$ cat config.mk
export PLATFORM = ihp-sg13g2
export DESIGN_NAME = dmem_arbiter_flat
export DESIGN_NICKNAME = d
export VERILOG_FILES = /design/src/rtl/rv_mem_pkg.sv /design/src/rtl/dmem_arbiter_if.sv /design/src/rtl/dmem_arbiter_wait_ctr.sv /design/src/rtl/dmem_arbiter.sv /design/src/flat_wrapper.sv
export SDC_FILE = /design/constraint.sdc
export NUM_CORES = 1
export LEC_CHECK = 0
export ABC_CLOCK_PERIOD_IN_PS = 1400
export BUFFER_PORTS_ARGS = -buffer_cell sg13g2_buf_2
export CAP_MARGIN = 20
export CORE_ASPECT_RATIO = 1.25
export CORE_MARGIN = 22
export CORE_UTILIZATION = 35
export DETAILED_ROUTE_END_ITERATION = 8
export PLACE_DENSITY_LB_ADDON = 0.05
export SYNTH_ARGS = -nofsm -noshare
export SYNTH_HDL_FRONTEND = slang
export SYNTH_HIERARCHICAL = 1
export SYNTH_SLANG_ARGS = --single-unit
$ cat constraint.sdc
create_clock -name clk -period 1.4 [get_ports clk]
set_input_delay 0.21 -clock clk [delete_from_list [all_inputs] [get_ports clk]]
set_output_delay 0.21 -clock clk [all_outputs]
set_load 0.03 [all_outputs]
$ cat src/rtl/rv_mem_pkg.sv
// Shared definitions for the data-memory arbiter slice.
//   arb_state_t : arbiter FSM states (core priority / host forced)
//   WORD_W      : data word width
//   MASK_W      : byte-mask width
//   CTR_W       : width of the host wait counter
package rv_mem_pkg;

    localparam int WORD_W = 32;
    localparam int MASK_W = 4;
    localparam int CTR_W  = 8;

    typedef enum logic {
        ARB_CORE  = 1'b0,
        ARB_FORCE = 1'b1
    } arb_state_t;

endpackage

$ cat src/rtl/dmem_arbiter_if.sv
// Bus bundle around the data-memory arbiter: core (LSU) side, host port
// side and the single data_mem port.
//   modport slave  : the arbiter itself
//   modport master : everything around it (LSU, host, data_mem)
//
// Host handshake: the host raises host_req with host_we/addr/wdata/mask and
// keeps all of them stable until it sees host_gnt high in the same cycle;
// the transfer happens at the rising edge where host_req & host_gnt. Read
// data follows one cycle later as a one-cycle host_rvalid pulse.
interface dmem_arbiter_if #(
    parameter int ADDR_W = 32
);
    import rv_mem_pkg::*;

    logic              core_cs;
    logic              core_rd;
    logic [ADDR_W-1:0] core_addr;
    logic [WORD_W-1:0] core_wdata;
    logic [MASK_W-1:0] core_mask;
    logic              core_stall;

    logic              host_req;
    logic              host_we;
    logic [ADDR_W-1:0] host_addr;
    logic [WORD_W-1:0] host_wdata;
    logic [MASK_W-1:0] host_mask;
    logic              host_gnt;
    logic              host_rvalid;
    logic [WORD_W-1:0] host_rdata;

    logic              mem_cs;
    logic              mem_rd;
    logic [ADDR_W-1:0] mem_addr;
    logic [WORD_W-1:0] mem_wdata;
    logic [MASK_W-1:0] mem_mask;
    logic [WORD_W-1:0] mem_rdata;

    modport slave (
        input  core_cs, core_rd, core_addr, core_wdata, core_mask,
        output core_stall,
        input  host_req, host_we, host_addr, host_wdata, host_mask,
        output host_gnt, host_rvalid, host_rdata,
        output mem_cs, mem_rd, mem_addr, mem_wdata, mem_mask,
        input  mem_rdata
    );

    modport master (
        output core_cs, core_rd, core_addr, core_wdata, core_mask,
        input  core_stall,
        output host_req, host_we, host_addr, host_wdata, host_mask,
        input  host_gnt, host_rvalid, host_rdata,
        input  mem_cs, mem_rd, mem_addr, mem_wdata, mem_mask,
        output mem_rdata
    );

endinterface

$ cat src/rtl/dmem_arbiter_wait_ctr.sv
// host_wait_ctr: saturating counter of cycles the host has been denied.
//   clk, reset : clock, async active-high reset
//   inc        : host requesting but not granted this cycle
//   clr        : clear (grant or no request); dominates inc
//   at_max     : the value loaded at the coming edge equals MAX_WAIT
module host_wait_ctr
    import rv_mem_pkg::*;
#(
    parameter int MAX_WAIT = 4
) (
    input  logic clk,
    input  logic reset,
    input  logic inc,
    input  logic clr,
    output logic at_max
);

    localparam logic [CTR_W-1:0] MAX_V = CTR_W'(MAX_WAIT);

    logic [CTR_W-1:0] count;
    logic [CTR_W-1:0] count_next;

    always_comb begin
        count_next = count;
        if (clr) begin
            count_next = '0;
        end else if (inc) begin
            count_next = (count >= MAX_V) ? MAX_V : count + 1'b1;
        end
    end

    // Look-ahead so the FSM can enter ARB_FORCE on the same edge the
    // counter reaches MAX_WAIT.
    assign at_max = (count_next == MAX_V);

    always_ff @(posedge clk or posedge reset) begin
        if (reset) begin
            count <= '0;
        end else begin
            count <= count_next;
        end
    end

endmodule

$ cat src/rtl/dmem_arbiter.sv
// dmem_arbiter: single-port data-memory arbiter between the LSU (core) and
// an external host port. Core has priority; after MAX_WAIT denied host
// cycles the host is forced onto the port for one cycle and the core stalls.
//   clk, reset : clock, async active-high reset
//   bus        : dmem_arbiter_if.slave (core, host and data_mem signals)
//   state      : current arbiter FSM state (debug visibility)
module dmem_arbiter
    import rv_mem_pkg::*;
#(
    parameter int MAX_WAIT = 4,
    parameter int ADDR_W   = 32
) (
    input  logic               clk,
    input  logic               reset,
    dmem_arbiter_if.slave      bus,
    output arb_state_t         state
);

    logic              host_gnt;
    logic              core_stall;
    logic              ctr_inc;
    logic              ctr_at_max;
    logic              host_rvalid;
    logic [WORD_W-1:0] host_rdata;
    logic [ADDR_W-1:0] mux_addr;

    // Grant and stall are combinational; both are masked while in reset.
    always_comb begin
        host_gnt   = 1'b0;
        core_stall = 1'b0;
        if (!reset) begin
            if (state == ARB_FORCE) begin
                host_gnt   = bus.host_req;
                core_stall = bus.host_req & bus.core_cs;
            end else begin
                host_gnt   = bus.host_req & ~bus.core_cs;
            end
        end
    end

    assign bus.host_gnt   = host_gnt;
    assign bus.core_stall = core_stall;

    // Single memory port mux.
    always_comb begin
        if (host_gnt) begin
            bus.mem_cs    = 1'b1;
            bus.mem_rd    = ~bus.host_we;
            mux_addr      = bus.host_addr;
            bus.mem_wdata = bus.host_wdata;
            bus.mem_mask  = bus.host_mask;
        end else begin
            bus.mem_cs    = bus.core_cs;
            bus.mem_rd    = bus.core_rd;
            mux_addr      = bus.core_addr;
            bus.mem_wdata = bus.core_wdata;
            bus.mem_mask  = bus.core_mask;
        end
    end

    assign bus.mem_addr = mux_addr;

    // Counter counts only blocked-request cycles; a grant or a dropped
    // request both restart it from zero.
    assign ctr_inc = bus.host_req & ~host_gnt;

    host_wait_ctr #(
        .MAX_WAIT (MAX_WAIT)
    ) u_wait_ctr (
        .clk    (clk),
        .reset  (reset),
        .inc    (ctr_inc),
        .clr    (~ctr_inc),
        .at_max (ctr_at_max)
    );

    // FSM with registered host read return.
    always_ff @(posedge clk or posedge reset) begin
        if (reset) begin
            state       <= ARB_CORE;
            host_rvalid <= 1'b0;
            host_rdata  <= '0;
        end else begin
            case (state)
                ARB_CORE: begin
                    if (ctr_at_max) begin
                        state <= ARB_FORCE;
                    end
                end
                ARB_FORCE: begin
                    // Leaves on the forced grant or when the host gives up.
                    if (host_gnt || !bus.host_req) begin
                        state <= ARB_CORE;
                    end
                end
                default: state <= ARB_CORE;
            endcase

            host_rvalid <= host_gnt & ~bus.host_we;
            if (host_gnt && !bus.host_we) begin
                host_rdata <= bus.mem_rdata;
            end
        end
    end

    assign bus.host_rvalid = host_rvalid;
    assign bus.host_rdata  = host_rdata;

endmodule

$ cat src/flat_wrapper.sv
// flat-port wrapper written by rule: the top's interface ports become plain ports
module dmem_arbiter_flat import rv_mem_pkg::*;
#(
    parameter int MAX_WAIT = 4,
    parameter int ADDR_W   = 32
)
  (clk, reset, state, bus_core_cs, bus_core_rd, bus_core_addr, bus_core_wdata, bus_core_mask, bus_core_stall, bus_host_req, bus_host_we, bus_host_addr, bus_host_wdata, bus_host_mask, bus_host_gnt, bus_host_rvalid, bus_host_rdata, bus_mem_cs, bus_mem_rd, bus_mem_addr, bus_mem_wdata, bus_mem_mask, bus_mem_rdata);
  dmem_arbiter_if #(.ADDR_W(ADDR_W)) bus_i ();
  input  logic clk;
  input  logic reset;
  output arb_state_t state;
  input wire logic [$bits(bus_i.core_cs)-1:0] bus_core_cs;
  input wire logic [$bits(bus_i.core_rd)-1:0] bus_core_rd;
  input wire logic [$bits(bus_i.core_addr)-1:0] bus_core_addr;
  input wire logic [$bits(bus_i.core_wdata)-1:0] bus_core_wdata;
  input wire logic [$bits(bus_i.core_mask)-1:0] bus_core_mask;
  output wire logic [$bits(bus_i.core_stall)-1:0] bus_core_stall;
  input wire logic [$bits(bus_i.host_req)-1:0] bus_host_req;
  input wire logic [$bits(bus_i.host_we)-1:0] bus_host_we;
  input wire logic [$bits(bus_i.host_addr)-1:0] bus_host_addr;
  input wire logic [$bits(bus_i.host_wdata)-1:0] bus_host_wdata;
  input wire logic [$bits(bus_i.host_mask)-1:0] bus_host_mask;
  output wire logic [$bits(bus_i.host_gnt)-1:0] bus_host_gnt;
  output wire logic [$bits(bus_i.host_rvalid)-1:0] bus_host_rvalid;
  output wire logic [$bits(bus_i.host_rdata)-1:0] bus_host_rdata;
  output wire logic [$bits(bus_i.mem_cs)-1:0] bus_mem_cs;
  output wire logic [$bits(bus_i.mem_rd)-1:0] bus_mem_rd;
  output wire logic [$bits(bus_i.mem_addr)-1:0] bus_mem_addr;
  output wire logic [$bits(bus_i.mem_wdata)-1:0] bus_mem_wdata;
  output wire logic [$bits(bus_i.mem_mask)-1:0] bus_mem_mask;
  input wire logic [$bits(bus_i.mem_rdata)-1:0] bus_mem_rdata;
  assign bus_i.core_cs = bus_core_cs;
  assign bus_i.core_rd = bus_core_rd;
  assign bus_i.core_addr = bus_core_addr;
  assign bus_i.core_wdata = bus_core_wdata;
  assign bus_i.core_mask = bus_core_mask;
  assign bus_core_stall = bus_i.core_stall;
  assign bus_i.host_req = bus_host_req;
  assign bus_i.host_we = bus_host_we;
  assign bus_i.host_addr = bus_host_addr;
  assign bus_i.host_wdata = bus_host_wdata;
  assign bus_i.host_mask = bus_host_mask;
  assign bus_host_gnt = bus_i.host_gnt;
  assign bus_host_rvalid = bus_i.host_rvalid;
  assign bus_host_rdata = bus_i.host_rdata;
  assign bus_mem_cs = bus_i.mem_cs;
  assign bus_mem_rd = bus_i.mem_rd;
  assign bus_mem_addr = bus_i.mem_addr;
  assign bus_mem_wdata = bus_i.mem_wdata;
  assign bus_mem_mask = bus_i.mem_mask;
  assign bus_i.mem_rdata = bus_mem_rdata;
  dmem_arbiter #(.MAX_WAIT(MAX_WAIT), .ADDR_W(ADDR_W)) u_core (.clk(clk), .reset(reset), .bus(bus_i), .state(state));
endmodule
==> metrics.csv, run 1 <==
stage,metric,value,unit
worst_setup_path,worst_r2r_startpoint,u_core/state$_DFF_PP0_,
worst_setup_path,worst-r2r-setup-slack,0.33,ns
synth,synth_warnings,5,
final_layout,most-common-layout-cells,"sg13g2_buf_2, sg13g2_mux2_1, sg13g2_dfrbpq_1",
route,drt-pass1-iter-count,4,
route,routed.top_layer,Metal4,
sta,finalWorstPathRequiredPeriod,1.341,ns
worst_hold_path,hp-class,input pin to register,
clocking,cts.reportedPaths.clkPinSlew,0.05,ns
sta,pins_over_their_fanout_limit,0,
sta,max_freq,745.5,MHz
synth,synth_seq_area_share,44.56,%
grt,number_of_global_route_vias_before_repair,2783,
synth,synthesis.nets,370,
final_layout,finalInstanceArea,0.007521,mm²
worst_setup_path,cp_launch_point,u_core/state$_DFF_PP0_,
worst_setup_path,critical_path_source_type,register,
sta,timing_hold_violations_final,0,
floorplan,boundaryPins,280,
grt,grt_remaining_overflow,0,
route,wl_metal3,7.664,mm
place,place_congestion,0.7171,
floorplan,placement_rows,33,
worst_setup_path,worst_path_max_delay_cell,sg13g2_dfrbpq_2,
floorplan,die_width,146.7,µm
final_layout,layout.nets,678,
synth,synth.cell_area,0.004618,mm²
route,drt_iter0_markers,91,
status,status,finished clean,
place,placement.cell_area,0.007122,mm²
final_layout,postLayoutCoreUtil,58.97,%
sta,timing.hold.ws,0.1683,ns
synth,ys_seq_elements,42,
synth,yosys.cell_types.count,23,
route,wirelength_metal2,10.62,mm
route,metal4WireLength,75,µm
floorplan,design.die.area,0.02530,mm²
worst_setup_path,crit_fanout,8,
worst_setup_path,cp-end-kind,output pin,
sta,clock_skew,0.002788,ns
synth,post_synth_inst_count,196,
power,total_power,3.588,mW
route,routedWlPerCell,36.14,µm
floorplan,die_h,172.4,µm
final_layout,final_common_cell,sg13g2_buf_2,
floorplan,starting_density_of_the_core,36.21,%
power,power_density,477.0,mW/mm²
sta,count_of_final_max_slew_check_failures,0,
worst_hold_path,hold-path-cell-count,2,
place,detailedPlacementHpwl,16.41,mm
clocking,clockBufferDepth,2,
sta,maxSlewHeadroom,91.02,%
job,max-cap-violations,0,
route,via_per_inst,5.240,
grt,antenna_found_initial,0,
grt,grt_pass1_wl,23.77,mm
grt,grt_max_degree,9,
worst_hold_path,timing.hold.worst_endpoint,u_core/bus.host_rdata[8]$_DFFE_PP0P_,
worst_setup_path,crit_buf_inv,4,
worst_setup_path,worstRegToRegCells,6,
synth,post_synth.cell_area_avg,23.56,µm²
sta,timing.final.setup_violations,0,
grt,groute.usage.overall,9.137,%
final_layout,diodes,0,
power,ir_drop,4585,µV
sta,max_slew.worst_pin.slew,0.2252,ns
clocking,tritoncts.num_buffers,9,
worst_setup_path,crit_path_cell_trace,nor2b_2 -> nor2_2 -> buf_8 -> buf_8 -> buf_4 -> mux2_1 -> buf_4,
clocking,cts_tree,done,
route,via_count,2662,
clocking,h_tree_levels,3,
final_layout,fraction_of_final_layout_cells_sized_beyond_drive_strength_1,63.98,%
worst_setup_path,cp_top_family,buffers and inverters,
sta,unrepaired_setup_endpoints_after_global_routing,yes,
worst_setup_path,setup.worst_path.class,register to output pin,
route,post-route-drc-count,0,
clocking,ctsRootBufferMaster,sg13g2_buf_4,
sta,period_share,95.81,%
worst_setup_path,worstPathRequired,1.19,ns
worst_setup_path,crit-reg2reg-capture,u_core/bus.host_rdata[21]$_DFFE_PP0P_,
clocking,cts_num_sinks,42,
clocking,worstSkewPairLatency,0.23,ns
route,drtAntennaViolNets,0,
worst_setup_path,cp_slowest_stage_delay,0.20,ns
power,static_leakage_power,390.0,nW
worst_hold_path,min_from,bus_mem_rdata[8],
worst_setup_path,critPathArrivalTime,1.13,ns
final_layout,syn2layout_area_growth,62.87,%
floorplan,design.core.area,0.01275,mm²
route,drt-total-wl,18.36,mm
place,port_buffers,279,
floorplan,num_tap_cells,0,
-- where the power goes --
part	total, mW	internal [mW]	switching (mW)
clock	0.523	0.249	0.273
combinational	1.12	0.536	0.585
sequential	1.94	1.87	0.0709
total	3.59	2.66	0.929
-- layout make-up --
type | count | area (µm²)
fillers | 693 | 5233
clock inverters | 6 | 32.66
repair buffers | 309 | 3065
clock buffers | 9 | 130.6
flip-flops and latches | 42 | 2059
inverters | 5 | 27.22
multi-input cells | 137 | 2206
-- stage by stage --
stage	setup WS (ns)	setup TNS, ns	instances
detailed placement	-0.05647	-0.4261	490
global placement	0.08534	0	489
CTS	0.0009850	0	506
global route	-0.01628	-0.04472	508
finish	0.05868	0	508
floorplan	0.2319	0	196
-- synthesized netlist by cell type, drive strengths merged --
cell | instances | area [µm²]
and2 | 6 | 54.43
dfrbpq | 42 | 2058
nor4 | 2 | 32.66
inv | 5 | 27.22
o21ai | 4 | 36.29
a21o | 1 | 12.70
nor2b | 4 | 39.92
nand3 | 1 | 9.072
nor3 | 2 | 32.66
a21oi | 5 | 45.36
nand4 | 1 | 10.89
nand2 | 2 | 18.14
mux2 | 100 | 1831
nand2b | 5 | 50.80
nor2 | 4 | 32.66
buf | 12 | 326.6
-- logic make-up after synthesis --
kind of cell | synth area share [%]
mux | 39.65
buf+inv | 7.662
flops | 44.56
simple gates | 6.090
compound gates | 2.043
-- routing by layer --
| metal | vias up | track usage (%) |
|---|---|---|
| Metal3 | 22 | 13.51 |
| Metal5 | - | 0 |
| Metal1 | 1357 | - |
| Metal4 | 0 | 0 |
| Metal2 | 1283 | 24.55 |
-- flip-flops by register name (all words and copies together) (netlist names) --
signal,flops
u_core/state,1
u_core/u_wait_ctr/count,8
u_core/bus.host_rdata,32
u_core/bus.host_rvalid,1
-- worst max-delay path by stage --
stage,end,slack [ns],cells past startpoint
after floorplan,u_core/u_wait_ctr/count[1]$_DFF_PP0_,0.23,7
after global placement,bus_mem_addr[17],0.09,8
after detailed placement,bus_mem_wdata[27],-0.06,8
after CTS,bus_mem_wdata[6],0.001,7
after global routing,bus_mem_wdata[9],-0.02,7
final,bus_mem_wdata[9],0.06,7
-- timing repair --
| action | CTS | global route |
|---|---|---|
| setup buffers | 1 | 2 |
| setup endpoints to repair | 57 | 52 |
| resized for setup | 21 | 16 |
| pin swaps | 1 | 1 |
| hold buffers | 0 | 0 |
| cloned | 0 | 0 |
Power figures use the tool's default switching activity.
==> inputs of run 2 (changes only) <==
ABC_CLOCK_PERIOD_IN_PS = 1570   (was 1400)
clock period = 1.57 ns   (was 1.4 ns; I/O delays follow)
==> metrics.csv, run 2 (synthesized netlist as in run 1, its figures left out) <==
stage,metric,value,unit,change
final_layout,layout.nets,675,,-0.44%
floorplan,placement_rows,33,,unchanged
place,detailedPlacementHpwl,15.89,mm,-3.1%
sta,period_share,92.83,%,
sta,pins_over_their_fanout_limit,0,,unchanged
grt,grt_remaining_overflow,0,,unchanged
clocking,clockBufferDepth,2,,unchanged
route,via_count,2516,,-5.5%
floorplan,starting_density_of_the_core,36.21,%,unchanged
grt,groute.usage.overall,8.767,%,-0.37 points
floorplan,die_h,172.4,µm,unchanged
worst_setup_path,cp-end-kind,output pin,,
power,sequentialPowerShare,54.8,%,+0.6 points
clocking,ctsRootBufferMaster,sg13g2_buf_4,,
floorplan,boundaryPins,280,,unchanged
floorplan,die_width,146.7,µm,unchanged
final_layout,diodes,0,,unchanged
sta,maxSlewHeadroom,88.22,%,-2.8 points
place,placement.cell_area,0.007116,mm²,about the same
worst_setup_path,worstPathRequired,1.33,ns,+0.14 ns
power,ir_drop,5544,µV,+21%
sta,finalWorstPathRequiredPeriod,1.457,ns,
final_layout,largest_register_by_flop_count,u_core/bus.host_rdata,,
power,power_density,433.7,mW/mm²,-9.1%
clocking,cts_tree,done,,
grt,grt_max_degree,9,,unchanged
power,internal_power,2.342,mW,-12%
grt,number_of_global_route_vias_before_repair,2674,,-3.9%
power,total_power,3.158,mW,-12%
power,combinational_cell_fraction_of_total_power,30.4,%,-0.8 points
grt,grt_pass1_wl,22.94,mm,-3.5%
power,power_switching,814.9,µW,-12%
floorplan,design.core.area,0.01275,mm²,unchanged
sta,setup_tns,0,ns,unchanged
power,clock_power_share,14.7,%,about the same
worst_setup_path,critPathArrivalTime,1.22,ns,+0.09 ns
clocking,cts_num_sinks,42,,unchanged
worst_hold_path,hp-class,input pin to register,,
floorplan,design.die.area,0.02530,mm²,unchanged
route,routedWlPerCell,34.81,µm,-3.7%
worst_setup_path,setup.worst_path.class,register to output pin,,
final_layout,finalInstanceArea,0.007281,mm²,-3.2%
sta,max_freq,686.1,MHz,
power,power.share.switching,25.81,%,-0.082 points
status,status,finished clean,,
route,post-route-drc-count,0,,unchanged
sta,clock_skew,0.002300,ns,-0.0004880 ns
clocking,post_cts.repair.setup_buffers,0,,-1
worst_setup_path,critical_path_source_type,register,,
floorplan,num_tap_cells,0,,unchanged
clocking,h_tree_levels,3,,unchanged
final_layout,layout_top_registers,"u_core/bus.host_rdata x32, u_core/u_wait_ctr/count x8",,
worst_setup_path,crit_fanout,8,,unchanged
final_layout,fraction_of_final_layout_cells_sized_beyond_drive_strength_1,62.57,%,-1.4 points
clocking,holdBufCountCts,0,,unchanged
place,port_buffers,279,,unchanged
job,max-cap-violations,0,,unchanged
clocking,number_of_gates_resized_after_cts,0,,-100%
route,drtAntennaViolNets,0,,unchanged
route,drt-total-wl,17.58,mm,-4.2%
sta,max_slew.worst_pin.slew,0.2954,ns,+0.07017 ns
final_layout,syn2layout_area_growth,57.68,%,
final_layout,final_common_cell,sg13g2_buf_2,,
place,place_congestion,0.7165,,about the same
clocking,cts.reportedPaths.clkPinSlew,0.04,ns,about the same
route,drt-pass1-iter-count,4,,unchanged
route,drt_iter0_markers,109,,+20%
sta,unrepaired_setup_endpoints_after_global_routing,no,,
clocking,tritoncts.num_buffers,9,,unchanged
sta,count_of_final_max_slew_check_failures,0,,unchanged
clocking,worstSkewPairLatency,0.23,ns,about the same
final_layout,flip_flop_count_of_the_largest_register_after_layout,32,,unchanged
sta,timing.final.setup_violations,0,,unchanged
final_layout,most-common-layout-cells,"sg13g2_buf_2, sg13g2_mux2_1, sg13g2_dfrbpq_1",,
sta,timing_hold_violations_final,0,,unchanged
route,via_per_inst,4.982,,-4.9%
power,static_leakage_power,393.7,nW,+0.95%
grt,antenna_found_initial,0,,unchanged
==> run 2: changes by cell type in the layout (fill, tap and decap cells not counted), sizes merged <==
cell	previous run	this run
buf	318	315
==> run 2: through the flow <==
stage                     utilization [%]  std cells  hold slack [ns]  worst slack, ns
after floorplan                         -        196           0.2640           0.4019
after global placement              55.80        490           0.2734           0.1719
after detailed placement            55.80        490           0.2775           0.1549
after CTS                           57.08        505           0.1824          0.04382
after global routing                57.09        505           0.1682          0.03228
final                               57.09        505           0.1962           0.1126
==> run 2: path summary, 6_finish.rpt <==
path	from	end	slack (ns)	depth (start not counted)
min	bus_mem_rdata[21]	u_core/bus.host_rdata[21]$_DFFE_PP0P_	0.20	2
min in group asynchronous	reset	u_core/bus.host_rdata[5]$_DFFE_PP0P_	0.36	2
max	u_core/state$_DFF_PP0_	bus_mem_addr[30]	0.11	7
min reg2reg	u_core/u_wait_ctr/count[3]$_DFF_PP0_	u_core/u_wait_ctr/count[3]$_DFF_PP0_	0.29	1
max reg2reg	u_core/state$_DFF_PP0_	u_core/bus.host_rdata[11]$_DFFE_PP0P_	0.42	5
max in group asynchronous	reset	u_core/bus.host_rdata[25]$_DFFE_PP0P_	0.84	4
==> run 2: area by class of cell <==
class	instances	area, µm²
clock buffers	9	130.6
repair buffers	306	2825
inverters	5	27.22
flip-flops and latches	42	2059
multi-input cells	137	2206
fillers	723	5472
clock inverters	6	32.66
==> run 2: critical path, stage by stage, from the launching register on <==
cell and delay (ns):
sg13g2_dfrbpq_2 0.22, sg13g2_nor2b_2 0.07, sg13g2_nor2_2 0.08, sg13g2_buf_8 0.10, sg13g2_buf_8 0.08, sg13g2_buf_1 0.13, sg13g2_mux2_2 0.21, sg13g2_buf_2 0.12
==> run 2: power groups by stage <==
stage | sequential, mW | clock (mW) | combinational, mW
floorplan | 1.91 | 0 | 0.375
global placement | 1.75 | 0 | 0.966
detailed placement | 1.75 | 0 | 0.970
CTS | 1.73 | 0.484 | 0.970
global route | 1.75 | 0.520 | 1.01
finish | 1.73 | 0.466 | 0.961
==> run 2: layer usage <==
| layer | wire length [µm] | part of all wire, % | track usage [%] | up-vias |
|---|---|---|---|---|
| Metal5 | 0 | 0 | 0 | - |
| Metal4 | 48 | 0.27 | 0 | 0 |
| Metal3 | 7550 | 43 | 13.76 | 20 |
| Metal2 | 9981 | 57 | 22.47 | 1147 |
| Metal1 | - | - | - | 1349 |
==> inputs of run 3 (changes only) <==
--- a/config.mk
+++ b/config.mk
@@ -15,2 +15,3 @@
 export PLACE_DENSITY_LB_ADDON = 0.05
+export RECOVER_POWER = 100
 export SYNTH_ARGS = -nofsm -noshare
--- a/constraint.sdc
+++ b/constraint.sdc
@@ -3,2 +3,2 @@
 set_output_delay 0.2355 -clock clk [all_outputs]
-set_load 0.03 [all_outputs]
+set_load 0.02 [all_outputs]
==> metrics.csv, run 3 (synthesized netlist as in run 1, its figures left out) <==
stage,metric,value,unit,change
status,status,finished clean,,
final_layout,most-common-layout-cells,"sg13g2_buf_2, sg13g2_buf_1, sg13g2_mux2_1",,
grt,grt_max_degree,9,,unchanged
floorplan,die_h,172.4,µm,unchanged
clocking,holdBufCountCts,0,,unchanged
sta,timing.final.setup_violations,0,,unchanged
worst_setup_path,cp-end-kind,output pin,,
route,via_count,2579,,+2.5%
route,post-route-drc-count,0,,unchanged
clocking,worstSkewPairLatency,0.22,ns,about the same
worst_setup_path,worstPathRequired,1.33,ns,about the same
job,max-cap-violations,0,,unchanged
sta,max_freq,680.7,MHz,-0.80%
place,place_congestion,0.7082,,-1.2%
sta,unrepaired_setup_endpoints_after_global_routing,no,,
route,via_per_inst,5.057,,+1.5%
final_layout,syn2layout_area_growth,55.05,%,
place,place.detailed.instances,493,,+0.61%
worst_setup_path,setup.worst_path.class,register to output pin,,
clocking,cts_num_sinks,42,,unchanged
worst_hold_path,timing.hold.worst_endpoint,u_core/bus.host_rdata[2]$_DFFE_PP0P_,,
route,drt-total-wl,17.56,mm,-0.13%
clocking,h_tree_levels,3,,unchanged
power,ir_drop,5796,µV,+4.6%
grt,grt_remaining_overflow,0,,unchanged
worst_hold_path,min_from,bus_mem_rdata[2],,
clocking,ctsRootBufferMaster,sg13g2_buf_4,,
worst_setup_path,cp_launch_point,u_core/state$_DFF_PP0_,,
sta,period_share,93.58,%,+0.75 points
floorplan,starting_density_of_the_core,36.21,%,unchanged
worst_hold_path,hp-class,input pin to register,,
power,static_leakage_power,396.0,nW,+0.58%
worst_setup_path,crit_fanout,8,,unchanged
final_layout,flip_flop_count_of_the_largest_register_after_layout,32,,unchanged
grt,number_of_global_route_vias_before_repair,2751,,+2.9%
floorplan,placement_rows,33,,unchanged
sta,setup_tns,0,ns,unchanged
worst_hold_path,hold-path-cell-count,2,,unchanged
sta,pins_over_their_fanout_limit,0,,unchanged
final_layout,fraction_of_final_layout_cells_sized_beyond_drive_strength_1,42.35,%,-20 points
floorplan,design.die.area,0.02530,mm²,unchanged
worst_setup_path,critPathArrivalTime,1.23,ns,about the same
clocking,tritoncts.num_buffers,9,,unchanged
worst_setup_path,crit-reg2reg-capture,u_core/bus.host_rdata[19]$_DFFE_PP0P_,,
final_layout,layout_top_registers,"u_core/bus.host_rdata x32, u_core/u_wait_ctr/count x8",,
worst_setup_path,worstRegToRegCells,5,,unchanged
worst_setup_path,worst-r2r-setup-slack,0.17,ns,-0.25 ns
route,drt-pass1-iter-count,4,,unchanged
final_layout,diodes,0,,unchanged
clocking,cts.reportedPaths.clkPinSlew,0.04,ns,about the same
worst_setup_path,worst_r2r_startpoint,u_core/state$_DFF_PP0_,,
place,port_buffers,279,,unchanged
sta,clock_skew,0.003587,ns,+0.001286 ns
final_layout,largest_register_by_flop_count,u_core/bus.host_rdata,,
clocking,clockBufferDepth,2,,unchanged
clocking,number_of_gates_resized_after_cts,0,,unchanged
sta,timing_hold_violations_final,0,,unchanged
final_layout,final_common_cell,sg13g2_buf_2,,
route,drt_iter0_markers,97,,-11%
sta,maxSlewHeadroom,90.06,%,+1.8 points
power,power_density,416.6,mW/mm²,-3.9%
sta,finalWorstPathRequiredPeriod,1.469,ns,+0.01171 ns
floorplan,num_tap_cells,0,,unchanged
grt,antenna_found_initial,0,,unchanged
floorplan,boundaryPins,280,,unchanged
grt,groute.usage.overall,8.932,%,+0.16 points
grt,grt_pass1_wl,23.51,mm,+2.5%
route,routedWlPerCell,34.43,µm,-1.1%
route,drtAntennaViolNets,0,,unchanged
place,detailedPlacementHpwl,16.04,mm,+0.94%
worst_setup_path,critical_path_source_type,register,,
final_layout,layout.nets,680,,+0.74%
final_layout,fin_cells,510,,+0.99%
floorplan,design.core.area,0.01275,mm²,unchanged
floorplan,die_width,146.7,µm,unchanged
clocking,cts_tree,done,,
sta,max_slew.worst_pin.slew,0.2491,ns,-0.04624 ns
sta,count_of_final_max_slew_check_failures,0,,unchanged
[run 3: how the worst max path moves through the flow]
stage               depth (start not counted)                                    end  slack [ns]
CTS                                         6                       bus_mem_addr[17]       0.002
finish                                      7                       bus_mem_addr[17]        0.10
floorplan                                   7   u_core/u_wait_ctr/count[1]$_DFF_PP0_        0.44
global placement                            7  u_core/bus.host_rdata[17]$_DFFE_PP0P_        0.13
detailed placement                          7  u_core/bus.host_rdata[25]$_DFFE_PP0P_        0.12
global route                                7                       bus_mem_addr[11]        0.02
[run 3: per-layer routing]
layer	global-route usage [%]	wire, µm	vias to the layer above
Metal1	-	-	1357
Metal2	23.55	10020	1193
Metal3	13.54	7371	29
Metal4	0	170	0
Metal5	0	0	-
[run 3: repair_timing]
action | in CTS | in global routing
setup endpoints to repair | 5 | 50
pin swaps | 1 | 1
setup buffers | 0 | 2
[run 3: worst max-delay path: stages, from the launching register on]
cell and delay (ns):
sg13g2_dfrbpq_1 0.24, sg13g2_nor2b_2 0.08, sg13g2_nor2_2 0.08, sg13g2_buf_8 0.09, sg13g2_buf_8 0.08, sg13g2_buf_2 0.14
sg13g2_mux2_1 0.19, sg13g2_buf_2 0.10
[run 3: per-stage QoR]
| stage | total power, mW | worst slack (ns) | utilization, % | hold slack [ns] | instance area, µm² |
|---|---|---|---|---|---|
| after global routing | 3.107 | 0.02458 | 56.14 | 0.1793 | 7160 |
| after detailed placement | 2.611 | 0.1170 | 56.22 | 0.2770 | 7171 |
| final | 2.983 | 0.1008 | 56.14 | 0.2033 | 7160 |
| after floorplan | 2.171 | 0.4416 | - | 0.2640 | 4618 |
| after global placement | 2.607 | 0.1286 | 56.22 | 0.2733 | 7171 |
| after CTS | 3.073 | 0.002281 | 57.50 | 0.1931 | 7334 |
[run 3: area by class of cell]
cell class / count / area [µm²]
Fill cell: 741 / 5594
Timing Repair Buffer: 311 / 2723
Clock inverter: 6 / 32.66
Sequential cell: 42 / 2058
Multi-Input combinational cell: 137 / 2188
Inverter: 5 / 27.22
Clock buffer: 9 / 130.6
[run 3: power by group]
group          internal, mW  switching (mW)
Sequential             1.67          0.0574
Clock                 0.222           0.237
Combinational         0.395           0.400
Total                  2.29           0.695
